### config.mk
export PLATFORM = asap7
export DESIGN_NAME = multicycle_ctr
export DESIGN_NICKNAME = d
export VERILOG_FILES = /design/src/rtl/mips_ctrl_pkg.sv /design/src/rtl/multicycle_ctr_decode.sv /design/src/rtl/multicycle_ctr.sv
export SDC_FILE = /design/constraint.sdc
export NUM_CORES = 1
export LEC_CHECK = 0
export ABC_AREA = 1
export BUFFER_PORTS_ARGS = -buffer_cell BUFx4_ASAP7_75t_R
export CORE_MARGIN = 1
export CORE_UTILIZATION = 53
export CORNER = TC
export DETAILED_ROUTE_END_ITERATION = 8
export GPL_ROUTABILITY_DRIVEN = 0
export PLACE_DENSITY_LB_ADDON = 0.12
export SLEW_MARGIN = 20
export SYNTH_ARGS = -nofsm -noshare
export SYNTH_HDL_FRONTEND = slang
export SYNTH_SLANG_ARGS = --single-unit
### constraint.sdc
# times in ps, capacitances in fF
create_clock -name clock -period 300 [get_ports clock]
set_input_delay 60 -clock clock [delete_from_list [all_inputs] [get_ports clock]]
set_output_delay 60 -clock clock [all_outputs]
set_load 1 [all_outputs]
### src/rtl/mips_ctrl_pkg.sv
// rtl/mips_ctrl_pkg.sv - opcodes, state encodings and control field codes for the multi-cycle MIPS controller
package mips_ctrl_pkg;

    localparam logic [5:0] OP_RTYPE = 6'b000000;
    localparam logic [5:0] OP_LW    = 6'b100011;
    localparam logic [5:0] OP_SW    = 6'b101011;
    localparam logic [5:0] OP_BEQ   = 6'b000100;
    localparam logic [5:0] OP_J     = 6'b000010;

    localparam logic [3:0] S_FETCH  = 4'd0;
    localparam logic [3:0] S_DECODE = 4'd1;
    localparam logic [3:0] S_MEMADR = 4'd2;
    localparam logic [3:0] S_MEMRD  = 4'd3;
    localparam logic [3:0] S_MEMWB  = 4'd4;
    localparam logic [3:0] S_MEMWR  = 4'd5;
    localparam logic [3:0] S_EXEC   = 4'd6;
    localparam logic [3:0] S_RWB    = 4'd7;
    localparam logic [3:0] S_BRANCH = 4'd8;
    localparam logic [3:0] S_JUMP   = 4'd9;

    localparam logic [1:0] ALU_ADD   = 2'b00;
    localparam logic [1:0] ALU_SUB   = 2'b01;
    localparam logic [1:0] ALU_FUNCT = 2'b10;

    localparam logic [1:0] PC_ALU    = 2'b00;
    localparam logic [1:0] PC_ALUOUT = 2'b01;
    localparam logic [1:0] PC_JUMP   = 2'b10;

    localparam logic [1:0] SRCB_B      = 2'b00;
    localparam logic [1:0] SRCB_FOUR   = 2'b01;
    localparam logic [1:0] SRCB_IMM    = 2'b10;
    localparam logic [1:0] SRCB_IMM_SH = 2'b11;

    typedef struct packed {
        logic       pc_write;
        logic       pc_write_cond;
        logic       iord;
        logic       mem_read;
        logic       mem_write;
        logic       mem_to_reg;
        logic       ir_write;
        logic [1:0] pc_source;
        logic [1:0] alu_op;
        logic       alu_src_a;
        logic [1:0] alu_src_b;
        logic       reg_write;
        logic       reg_dst;
        logic       instr_done;
        logic       illegal_op;
    } ctrl_t;

    // States that hold a memory access open and are subject to the wait timeout
    function automatic logic is_mem_wait_state(input logic [3:0] s);
        return (s == S_FETCH) || (s == S_MEMRD) || (s == S_MEMWR);
    endfunction

endpackage

### src/rtl/multicycle_ctr_decode.sv
// rtl/multicycle_ctr_decode.sv - combinational map from (state, op, mem_ready) to datapath controls
module multicycle_ctr_decode
    import mips_ctrl_pkg::*;
(
    input  logic [3:0] state,
    input  logic [5:0] op,
    input  logic       mem_ready,
    output ctrl_t      ctrl
);

    always_comb begin
        ctrl = '0;
        case (state)
            S_FETCH: begin
                ctrl.mem_read  = 1'b1;
                ctrl.alu_src_b = SRCB_FOUR;
                ctrl.alu_op    = ALU_ADD;
                ctrl.pc_source = PC_ALU;
                ctrl.ir_write  = mem_ready;
                ctrl.pc_write  = mem_ready;
            end
            S_DECODE: begin
                ctrl.alu_src_b  = SRCB_IMM_SH;
                ctrl.alu_op     = ALU_ADD;
                ctrl.illegal_op = !(op == OP_RTYPE || op == OP_LW || op == OP_SW ||
                                    op == OP_BEQ   || op == OP_J);
            end
            S_MEMADR: begin
                ctrl.alu_src_a = 1'b1;
                ctrl.alu_src_b = SRCB_IMM;
                ctrl.alu_op    = ALU_ADD;
            end
            S_MEMRD: begin
                ctrl.mem_read = 1'b1;
                ctrl.iord     = 1'b1;
            end
            S_MEMWB: begin
                ctrl.reg_write  = 1'b1;
                ctrl.mem_to_reg = 1'b1;
                ctrl.instr_done = 1'b1;
            end
            S_MEMWR: begin
                ctrl.mem_write  = 1'b1;
                ctrl.iord       = 1'b1;
                ctrl.instr_done = mem_ready;
            end
            S_EXEC: begin
                ctrl.alu_src_a = 1'b1;
                ctrl.alu_src_b = SRCB_B;
                ctrl.alu_op    = ALU_FUNCT;
            end
            S_RWB: begin
                ctrl.reg_write  = 1'b1;
                ctrl.reg_dst    = 1'b1;
                ctrl.instr_done = 1'b1;
            end
            S_BRANCH: begin
                ctrl.alu_src_a     = 1'b1;
                ctrl.alu_src_b     = SRCB_B;
                ctrl.alu_op        = ALU_SUB;
                ctrl.pc_write_cond = 1'b1;
                ctrl.pc_source     = PC_ALUOUT;
                ctrl.instr_done    = 1'b1;
            end
            S_JUMP: begin
                ctrl.pc_write   = 1'b1;
                ctrl.pc_source  = PC_JUMP;
                ctrl.instr_done = 1'b1;
            end
            default: ctrl = '0;
        endcase
    end

endmodule

### src/rtl/multicycle_ctr.sv
// rtl/multicycle_ctr.sv - multi-cycle MIPS main controller FSM with bounded memory-ready wait
module multicycle_ctr
    import mips_ctrl_pkg::*;
#(
    parameter int MEM_TIMEOUT = 16,
    parameter int TO_W        = 5
) (
    input  logic       clock,
    input  logic       reset,
    input  logic [5:0] op,
    input  logic       mem_ready,
    output logic       PCWrite,
    output logic       PCWriteCond,
    output logic       IorD,
    output logic       MemRead,
    output logic       MemWrite,
    output logic       MemtoReg,
    output logic       IRWrite,
    output logic [1:0] PCSource,
    output logic [1:0] ALUOp,
    output logic       ALUSrcA,
    output logic [1:0] ALUSrcB,
    output logic       RegWrite,
    output logic       RegDst,
    output logic       instr_done,
    output logic       illegal_op,
    output logic       mem_err,
    output logic [3:0] state
);

    logic [3:0]      state_q, state_d;
    logic [TO_W-1:0] wait_cnt_q, wait_cnt_d;
    logic            waiting;
    logic            timeout;
    ctrl_t           ctrl;

    assign waiting = is_mem_wait_state(state_q);
    // mem_ready in the final wait cycle completes the access rather than aborting it
    assign timeout = waiting && !mem_ready && (wait_cnt_q == TO_W'(MEM_TIMEOUT - 1));
    assign wait_cnt_d = (waiting && !mem_ready && !timeout) ? wait_cnt_q + 1'b1 : '0;

    always_ff @(posedge clock or posedge reset) begin
        if (reset) begin
            state_q    <= S_FETCH;
            wait_cnt_q <= '0;
        end else begin
            state_q    <= state_d;
            wait_cnt_q <= wait_cnt_d;
        end
    end

    always_comb begin
        state_d = S_FETCH;
        case (state_q)
            S_FETCH:  state_d = (mem_ready && !timeout) ? S_DECODE : S_FETCH;
            S_DECODE: begin
                case (op)
                    OP_RTYPE:     state_d = S_EXEC;
                    OP_LW, OP_SW: state_d = S_MEMADR;
                    OP_BEQ:       state_d = S_BRANCH;
                    OP_J:         state_d = S_JUMP;
                    default:      state_d = S_FETCH;
                endcase
            end
            S_MEMADR: begin
                if (op == OP_LW)      state_d = S_MEMRD;
                else if (op == OP_SW) state_d = S_MEMWR;
                else                  state_d = S_FETCH;
            end
            S_MEMRD: begin
                if (mem_ready)    state_d = S_MEMWB;
                else if (timeout) state_d = S_FETCH;
                else              state_d = S_MEMRD;
            end
            S_MEMWR:  state_d = (mem_ready || timeout) ? S_FETCH : S_MEMWR;
            S_EXEC:   state_d = S_RWB;
            default:  state_d = S_FETCH;
        endcase
    end

    multicycle_ctr_decode u_decode (
        .state     (state_q),
        .op        (op),
        .mem_ready (mem_ready),
        .ctrl      (ctrl)
    );

    // Outputs are forced low for as long as reset is high, including mid-cycle
    always_comb begin
        PCWrite     = 1'b0;
        PCWriteCond = 1'b0;
        IorD        = 1'b0;
        MemRead     = 1'b0;
        MemWrite    = 1'b0;
        MemtoReg    = 1'b0;
        IRWrite     = 1'b0;
        PCSource    = 2'b00;
        ALUOp       = 2'b00;
        ALUSrcA     = 1'b0;
        ALUSrcB     = 2'b00;
        RegWrite    = 1'b0;
        RegDst      = 1'b0;
        instr_done  = 1'b0;
        illegal_op  = 1'b0;
        mem_err     = 1'b0;
        state       = 4'd0;
        if (!reset) begin
            PCWrite     = ctrl.pc_write;
            PCWriteCond = ctrl.pc_write_cond;
            IorD        = ctrl.iord;
            MemRead     = ctrl.mem_read;
            MemWrite    = ctrl.mem_write;
            MemtoReg    = ctrl.mem_to_reg;
            IRWrite     = ctrl.ir_write;
            PCSource    = ctrl.pc_source;
            ALUOp       = ctrl.alu_op;
            ALUSrcA     = ctrl.alu_src_a;
            ALUSrcB     = ctrl.alu_src_b;
            RegWrite    = ctrl.reg_write;
            RegDst      = ctrl.reg_dst;
            instr_done  = ctrl.instr_done;
            illegal_op  = ctrl.illegal_op;
            mem_err     = timeout;
            state       = state_q;
        end
    end

endmodule
==> results of run 1 <==
## what timing repair did
item,4_1_cts,5_1_grt
pin swaps,13,3
hold buffers,0,0
endpoints found under the setup margin,12,16
resized for setup,18,8
setup buffers,12,4
## cells in the mapped netlist
library cell  instances
NOR2x2                4
BUFx2                 2
OA21x2                1
AND2x6                1
AND2x2                6
INVx2                 5
BUFx3                 1
AO21x1                3
OR5x1                 1
INVx4                 1
OAI21x1               1
DFFASRHQNx1           9
NAND2x1              19
TIEHIx1               1
NOR2x1               16
NAND3x1               2
XNOR2x2               1
AO221x1               1
NOR3x1                2
AND3x2                2
BUFx6f                3
AND3x1                9
AND4x1                2
INVx1                14
OR2x2                 1
OR3x1                 2
OA211x2               1
NAND2x2               5
BUFx4f                1
AOI21x1               7
## through the flow
step | cell area (sq um) | hold slack (ps) | total power [mW]
after floorplan | 14.6 | 59.5 | 0.0494
after CTS | 20.5 | 45.9 | 0.103
after detailed placement | 18.5 | 62.0 | 0.0590
after global routing | 21.0 | 47.0 | 0.108
final | 21.0 | 47.3 | 0.104
after global placement | 18.5 | 61.3 | 0.0586
## power by group through the flow
stage	combinational, mW	clock (mW)	sequential (mW)
2_1_floorplan	0.0247	0	0.0247
3_3_place_gp	0.0330	0	0.0256
3_5_place_dp	0.0333	0	0.0257
4_1_cts	0.0401	0.0375	0.0250
5_1_grt	0.0437	0.0391	0.0252
6_report	0.0423	0.0372	0.0251
## metal layers
layer  part of all wire  routed length (um)  vias up  GRT usage
M5                0.030                  10        0     0.0184
M2                 0.34                 114      642      0.139
M1                    -                   -      489          -
M3                 0.54                 180       59      0.172
M4                0.078                  26       18     0.0328
M6                    0                   0        0          0
M7                    0                   0        -          0
## registers in the layout, summed over array words and instances, names as in the netlist
| signal | count |
|---|---|
| wait_cnt_q | 5 |
| state_q | 4 |
## how the worst max path moves through the flow
stage | slack, ps | start | endpoint | depth (start not counted)
after floorplan | 44 | state_q[2] | mem_err | 7
after global placement | 13 | state_q[0] | mem_err | 7
after detailed placement | 11 | state_q[0] | mem_err | 7
after CTS | -20 | state_q[1] | mem_err | 8
after global routing | -37 | state_q[0] | mem_err | 7
final | -26 | state_q[0] | mem_err | 7
## worst reg2reg max path, stage delays in order, from the launching register on
cell and delay [ps]:
DFFASRHQNx1 81, INVx4 16, NOR2x2 18, NAND2x2 25, NAND3x1 17, BUFx3 21, AOI21x1 21, AOI21x1 25
NAND2x2 15
## kinds of logic (layout without fill, tap and decap cells)
kind of cell | count (synthesis) | count (layout) | synth area share
compound gates | 14 | 14 | 0.110
flops | 9 | 9 | 0.240
buf+inv | 27 | 76 | 0.125
simple gates | 72 | 72 | 0.512
other cells | 1 | 9 | 0.00307
xor+xnor | 1 | 1 | 0.0113
## layout make-up
type	instances	area (sq um)
Multi-Input combinational cell	87	9.37
Timing Repair Buffer	52	5.38
Fill cell	106	3.89
Sequential cell	9	3.41
Tap cell	36	1.05
Inverter	20	1.01
Clock buffer	4	0.423
Tie cell	9	0.394
==> metrics.cfg, run 1 <==
[global_routing]
grt_pass1_vias=1170
grt_max_degree=17
grt_usage=0.0753
overflow=0
grt_pass1_wl_um=498

[power]
p_int_mw=0.0680
p_seq_frac=0.240
p_sw_frac=0.349
cellPowerDensity_nw_per_um2=4970
peakVddDrop_mv=2.76
pwr-share-clk=0.356
pwr-share-comb=0.404
p_leak_nw=21.9
p_switching_mw=0.0365

[timing]
fin_skew_ps=3.60
min_period_over_period=1.09
tns_ps=-115
fin_crit_ps=326
rsz0062_at_grt=true
fin_ws_ps=-26.1
max_slew_margin=0.794
finalSetupViolations=10
tightest_slew_ps=65.8
max_clock_freq_ghz=3.07
hold_viol=0
slew_violations=0

[finish]
layout.cells.non_filler=217
syn_to_final_growth_pct=47.7
nets=191
final_core_util=0.844
diodes=0
drive_gt1_frac=0.492
layout_common_cells=BUFx4, BUFx3, NOR2x1, NAND2x1, INVx1

[outcome]
status=finished, violations left
violations=setup timing

[clocking]
cts_tree=built
htree_num_levels=1
cts_root_buf=BUFx2
clock_latency_ps=40
numCtsBuffers=3
cts.sinks=9
cts_buffer_depth=2
clkTransAtPathRegs_ps=20

[worst_setup_path]
cp_max_fo=5
critPathKind=flop to output pin
arrival_ps=266
path_buf_inv=2
rrSetupSlack_ps=42
critical-path-slowest-cell=DFFASRHQNx1
r2r_start=state_q[1]
crit_path_start_kind=flop
r2r_end=state_q[2]
path_cells=NOR2x1 -> NAND2x2 -> NAND3x1 -> NAND2x1 -> INVx2 -> AND3x2 -> BUFx6f
reg2reg_depth=8
setup.worst_path.end_class=output pin
slowest_delay_ps=84
cp.required_ps=240
critPathTopFamily=simple AND/OR/NAND/NOR gates

[floorplan]
rows=18
die_w_um=7.18
die_area_sq_um=51.6
die_h_um=7.18
start_util=0.571
core-area_sq_um=24.9
io_pins=32

[logic_synthesis]
netlist_area_sq_um=14.2
synthTopCellsByArea=DFFASRHQNx1, NAND2x1, NOR2x1
netlist_instances=124
synth_area_per_cell_sq_um=0.115
ys_warn_count=1
yosys.area.top_type_share=0.240
yosysTopAreaCell=DFFASRHQNx1
yosysUniqueCellTypes=30
seq_area_frac_synth=0.240
ys_seq_elements=9

[placement]
dp_hpwl_um=237
port_buffers=31
numPlacedInstances=197
place_ws_ps=10.6

[route]
route.detailed.drc=0
vias=1208
drtIter0Drc=11
dr.pass1.iters=2
drt-total-wl_um=333
vias_per_cell=5.57
ant_nets=0
wl_per_cell_um=1.53

[run]
cap_violations=0

[worst_hold_path]
hp-class=primary input to async pin

Power figures use the tool's default switching activity.
==> run 2, diff against run 1 <==
PLACE_DENSITY = 0.82   (was not set)
PLACE_DENSITY_LB_ADDON = not set   (was 0.12)
==> run 2 against run 1 <==
The flow still finishes with violations (setup timing). Sequential power about the same. Count of clock-buffer cells in the layout unchanged. Register-to-register slack got worse by 13 ps. Global-route usage rose by 0.34 points. Die area stayed put. Worst hold slack better by 1.7 ps. Maximum frequency up 0.16%. Clock power shrank 30%. Highest routed layer unchanged.
==> metrics.cfg, run 2 (synthesized netlist as in run 1, its figures left out) <==
[power]
p_int_mw=0.0574  ; -16%
p_seq_frac=0.270  ; +0.030
pwr-share-clk=0.279  ; -0.077
p_switching_mw=0.0357  ; -2.2%
peakVddDrop_mv=2.03  ; -26%
cellPowerDensity_nw_per_um2=4470  ; -10%
p_leak_nw=21.5  ; -1.9%
pwr-share-comb=0.451  ; +0.047
p_sw_frac=0.383  ; +0.0341

[finish]
reg_top3=wait_cnt_q x5, state_q x4
syn_to_final_growth_pct=46.3
layout_common_cells=BUFx3, BUFx4, NOR2x1, NAND2x1, INVx1
drive_gt1_frac=0.503  ; +0.0110
n_fill_cell=124  ; +17%
layout.cells.non_filler=219  ; +0.92%
layout_commonest_cell=BUFx3
nets=193  ; +1.0%
postLayoutCellArea_sq_um=20.8  ; -0.97%
diodes=0  ; unchanged
largest_register_ffs=5  ; unchanged
top_register=wait_cnt_q

[timing]
hold_viol=0  ; unchanged
holdWs_ps=49.1  ; +1.75 ps
fin_skew_ps=2.28  ; -1.33 ps
slew_violations=0  ; unchanged
fin_ws_ps=-25.6  ; +0.520 ps
fin_crit_ps=326  ; -0.520 ps
rsz0062_at_grt=true
tightest_slew_ps=68.4  ; +2.60 ps
finalSetupViolations=11  ; +1
max_slew_margin=0.786  ; -0.00814
tns_ps=-146  ; -30.8 ps
min_period_over_period=1.09  ; -0.00173
max_clock_freq_ghz=3.07  ; +0.16%

[worst_setup_path]
path_cells=INVx4 -> NOR2x2 -> NAND2x2 -> NAND3x1 -> NAND2x1 -> INVx2 -> AND3x2 -> BUFx6f
critical-path-slowest-cell=DFFASRHQNx1
setup.worst_path.end_class=output pin
cp_max_fo=5  ; unchanged
critPathKind=flop to output pin
cp.required_ps=240  ; about the same
crit_path_start_kind=flop
arrival_ps=266  ; about the same
slowest_delay_ps=85  ; +2 ps

[route]
vias_per_cell=5.50  ; -1.2%
dr.pass1.iters=2  ; unchanged
vias=1205  ; -0.25%
drt-total-wl_um=323  ; -3.0%
wl_per_cell_um=1.47  ; -3.9%
ant_nets=0  ; unchanged
route.detailed.drc=0  ; unchanged
drtIter0Drc=6  ; -5

[clocking]
cts.sinks=9  ; unchanged
cts_tree=built
numCtsBuffers=3  ; unchanged
cts_root_buf=BUFx2
clock_latency_ps=39  ; about the same
clkTransAtPathRegs_ps=18  ; -2 ps
htree_num_levels=1  ; unchanged
cts_buffer_depth=2  ; unchanged

[floorplan]
io_pins=32  ; unchanged
start_util=0.571  ; unchanged
core-area_sq_um=24.9  ; unchanged
rows=18  ; unchanged
die_area_sq_um=51.6  ; unchanged
die_w_um=7.18  ; unchanged
die_h_um=7.18  ; unchanged

[run]
cap_violations=0  ; unchanged

[global_routing]
overflow=0  ; unchanged
grt_usage=0.0787  ; +0.00340
grt_pass1_vias=1201  ; +2.6%
grt_max_degree=17  ; unchanged
grt_pass1_wl_um=522  ; +4.8%

[worst_hold_path]
hp-class=primary input to async pin

[outcome]
status=finished, violations left
violations=setup timing

[placement]
dp_hpwl_um=245  ; +3.5%
numPlacedInstances=199  ; +1.0%
port_buffers=31  ; unchanged
place_area_sq_um=18.6  ; +0.95%

## run 2: changes by cell type in the layout (fill, tap and decap cells not counted), sizes merged
cell,change
BUF,+2
## run 2: area by class of cell
class,instances,area [sq um],share of cell area
Tap cell,36,1.05,0.0504
Clock buffer,4,0.292,0.0140
Tie cell,9,0.394,0.0189
Timing Repair Buffer,54,5.45,0.262
Inverter,20,1.04,0.0497
Sequential cell,9,3.41,0.164
Multi-Input combinational cell,87,9.20,0.442
## run 2: critical path: cells and delay by family (launching register included)
kind | cells | cell delay (ps)
simple gates | 5 | 97
flops | 1 | 85
buf+inv | 3 | 42
## run 2: timing repair
item,CTS,global route
setup endpoints to repair,12,12
hold buffers,0,0
cloned,0,0
setup buffers,12,4
gates resized for setup,16,6
pin swaps,15,5
## run 2: metal layers
layer / wire length (um) / vias up / GRT usage
M4: 21 / 20 / 0.0238
M2: 110 / 625 / 0.146
M1: - / 493 / -
M7: 0 / - / 0
M3: 176 / 67 / 0.181
M5: 14 / 0 / 0.0276
M6: 0 / 0 / 0
## run 2: path summary, 6_finish.rpt
kind                                     from            end  slack [ps]  cells after the start
worst max-delay path               state_q[1]        mem_err         -26                      8
worst min-delay path                    reset     state_q[2]          49                      2
worst max register to register     state_q[0]     state_q[1]          29                      9
worst min register to register  wait_cnt_q[3]  wait_cnt_q[3]          63                      1
max in group asynchronous               reset     state_q[1]         226                      2
min in group clock                      op[4]     state_q[3]          60                      3
## run 2: through the flow
stage / setup WS (ps) / util / power (mW)
floorplan: 44.0 / - / 0.0494
global placement: 16.5 / 0.747 / 0.0598
detailed placement: 13.8 / 0.747 / 0.0602
CTS: -19.9 / 0.816 / 0.0916
global route: -32.6 / 0.836 / 0.0968
finish: -25.6 / 0.836 / 0.0931
## run 2: power by group through the flow
stage / combinational, mW / clock (mW) / sequential, mW
6_report: 0.0420 / 0.0260 / 0.0252
5_1_grt: 0.0437 / 0.0279 / 0.0252
4_1_cts: 0.0408 / 0.0257 / 0.0251
3_5_place_dp: 0.0345 / 0 / 0.0257
3_3_place_gp: 0.0342 / 0 / 0.0257
2_1_floorplan: 0.0247 / 0 / 0.0247
==> run 3, diff against run 2 <==
CELL_PAD_IN_SITES_DETAIL_PLACEMENT = 2   (was not set)
CELL_PAD_IN_SITES_GLOBAL_PLACEMENT = 2   (was not set)
CORE_ASPECT_RATIO = 0.5   (was not set)
CORE_UTILIZATION = 32   (was 53)
PLACE_DENSITY = not set   (was 0.82)
PLACE_DENSITY_LB_ADDON = 0.1   (was not set)
SETUP_SLACK_MARGIN = 30.0   (was not set)
==> run 3 against run 2 <==
The flow still finishes with violations (setup timing). Sequential power shrank 3%. Worst hold slack lost 1.9 ps. Flip-flop and latch count stayed put. Clock skew increased by 0.23 ps. Largest cell class unchanged. Highest routed layer unchanged.
==> metrics.cfg, run 3 (synthesized netlist as in run 1, its figures left out) <==
[outcome]
status=finished, violations left
violations=setup timing

[route]
drtIter0Drc=1  ; -5
route.detailed.drc=0  ; unchanged
dr_wl_m4_um=22  ; +4.8%
vias=1312  ; +8.9%
ant_nets=0  ; unchanged
wl_per_cell_um=2.03  ; +38%
top_layer_used=M5
dr.pass1.iters=2  ; unchanged
vias_per_cell=5.78  ; +5.0%
drt-total-wl_um=461  ; +43%
drt-m2-wl_um=190  ; +73%
wl_m3_um=229  ; +30%

[worst_setup_path]
cp.required_ps=240  ; about the same
path_cells=BUFx3 -> AND2x6 -> NAND2x2 -> NAND3x1 -> NAND2x1 -> INVx2 -> AND3x2 -> BUFx6f
setup.worst_path.end_class=output pin
critPathTopFamily=simple AND/OR/NAND/NOR gates
slowest_delay_ps=64  ; -21 ps
cp_max_fo=6  ; +1
critPathKind=flop to output pin
crit_path_start_kind=flop
critical-path-slowest-cell=DFFASRHQNx1
arrival_ps=266  ; about the same
path_buf_inv=3  ; unchanged

[timing]
rsz0062_at_grt=true
slew_violations=0  ; unchanged
max_slew_margin=0.822  ; +0.0356
fin_crit_ps=326  ; +0.375 ps
tns_ps=-89.9  ; +56.0 ps
fin_skew_ps=2.51  ; +0.230 ps
max_clock_freq_ghz=3.07  ; -0.12%
fin_ws_ps=-26.0  ; -0.375 ps
min_period_over_period=1.09  ; +0.00125
hold_viol=0  ; unchanged
finalSetupViolations=7  ; -4
tightest_slew_ps=57.0  ; -11.4 ps

[clocking]
ctsHoldBuffers=0  ; unchanged
htree_num_levels=1  ; unchanged
cts_tree=built
cts_root_buf=BUFx2
cts_buffer_depth=2  ; unchanged
clkTransAtPathRegs_ps=18  ; about the same
numCtsBuffers=3  ; unchanged
clock_latency_ps=40  ; about the same
cts.sinks=9  ; unchanged

[global_routing]
grt_usage=0.0636  ; -0.0151
overflow=0  ; unchanged
grt_max_degree=13  ; -4
grt_pass1_vias=1297  ; +8.0%
grt_pass1_wl_um=612  ; +17%

[placement]
port_buffers=31  ; unchanged
dp_hpwl_um=302  ; +23%
numPlacedInstances=199  ; unchanged

[power]
p_switching_mw=0.0394  ; +10%
peakVddDrop_mv=1.03  ; -49%
cellPowerDensity_nw_per_um2=4400  ; -1.5%
p_sw_frac=0.388  ; +0.00493
pwr-share-comb=0.496  ; +0.045
p_leak_nw=26.8  ; +25%
p_seq_frac=0.241  ; -0.029
pwr-share-clk=0.263  ; -0.016
p_int_mw=0.0621  ; +8.2%

[worst_hold_path]
hp-class=primary input to async pin

[floorplan]
die_h_um=6.72  ; -6.5%
io_pins=32  ; unchanged
core-area_sq_um=43.1  ; +73%
die_w_um=11.4  ; +59%
start_util=0.330  ; -0.241
rows=17  ; -1
die_area_sq_um=76.8  ; +49%

[finish]
reg_top3=wait_cnt_q x5, state_q x4
top_register=wait_cnt_q
layout.cells.non_filler=227  ; +3.7%
diodes=0  ; unchanged
syn_to_final_growth_pct=61.9
largest_register_ffs=5  ; unchanged
layout_common_cells=BUFx3, BUFx6f, NAND2x1, NOR2x1, INVx1
layout_commonest_cell=BUFx3
n_fill_cell=313  ; +150%
drive_gt1_frac=0.539  ; +0.0361
nets=203  ; +5.2%

[run]
cap_violations=0  ; unchanged

==> run 3: changes by cell type in the layout (fill, tap and decap cells not counted), sizes merged <==
cell / change
BUF: +10
==> run 3: path summary, 6_finish.rpt <==
check	from	to	slack (ps)	depth (start not counted)
worst max-delay path	state_q[2]	mem_err	-26	8
worst min-delay path	reset	state_q[1]	47	2
worst max register to register	state_q[1]	state_q[0]	33	10
worst min register to register	wait_cnt_q[4]	wait_cnt_q[4]	65	1
max in group asynchronous	reset	wait_cnt_q[1]	194	3
min in group clock	op[4]	state_q[3]	60	3
==> run 3: layout make-up <==
cell class | instances | area [sq um] | area share
multi-input cells | 87 | 9.65 | 0.418
well taps | 34 | 0.991 | 0.0430
repair buffers | 64 | 7.30 | 0.317
tie cells | 9 | 0.394 | 0.0171
clock buffers | 4 | 0.292 | 0.0126
flip-flops and latches | 9 | 3.41 | 0.148
inverters | 20 | 1.02 | 0.0442
==> run 3: routing by layer <==
layer  vias up  track usage
M5           0       0.0153
M1         513            -
M3          55        0.139
M4          23       0.0205
M7           -            0
M6           0            0
M2         721        0.133
==> run 3: stage by stage <==
stage               setup WS, ps  area (sq um)  utilization  hold WS [ps]  power, mW
floorplan                   44.0          14.6            -          59.5     0.0494
global placement            12.4          18.7        0.435          63.9     0.0610
detailed placement          11.1          18.7        0.435          64.8     0.0612
CTS                        -26.5          21.3        0.494          46.4     0.0937
global route               -35.9          23.1        0.535          45.5      0.106
finish                     -26.0          23.1        0.535          47.1      0.102
==> run 3: repair_timing <==
item,in CTS,in global routing
gates cloned,0,0
setup buffers,12,12
endpoints found under the setup margin,17,20
resized for setup,36,15
pin swaps,16,12
==> run 3: power by group through the flow <==
stage	registers [mW]	clock network [mW]	logic, mW
global placement	0.0257	0	0.0353
CTS	0.0245	0.0261	0.0431
floorplan	0.0247	0	0.0247
finish	0.0245	0.0267	0.0503
global route	0.0245	0.0289	0.0526
detailed placement	0.0258	0	0.0354
==> run 3: worst register-to-register path: stages (launching register included) <==
cell and delay (ps):
DFFASRHQNx1 61, BUFx6f 26, BUFx6f 19, BUFx12f 17, NOR2x2 19, BUFx3 24, AND2x2 25, AOI21x1 17
NAND2x1 16, AOI21x1 15, NAND2x2 12
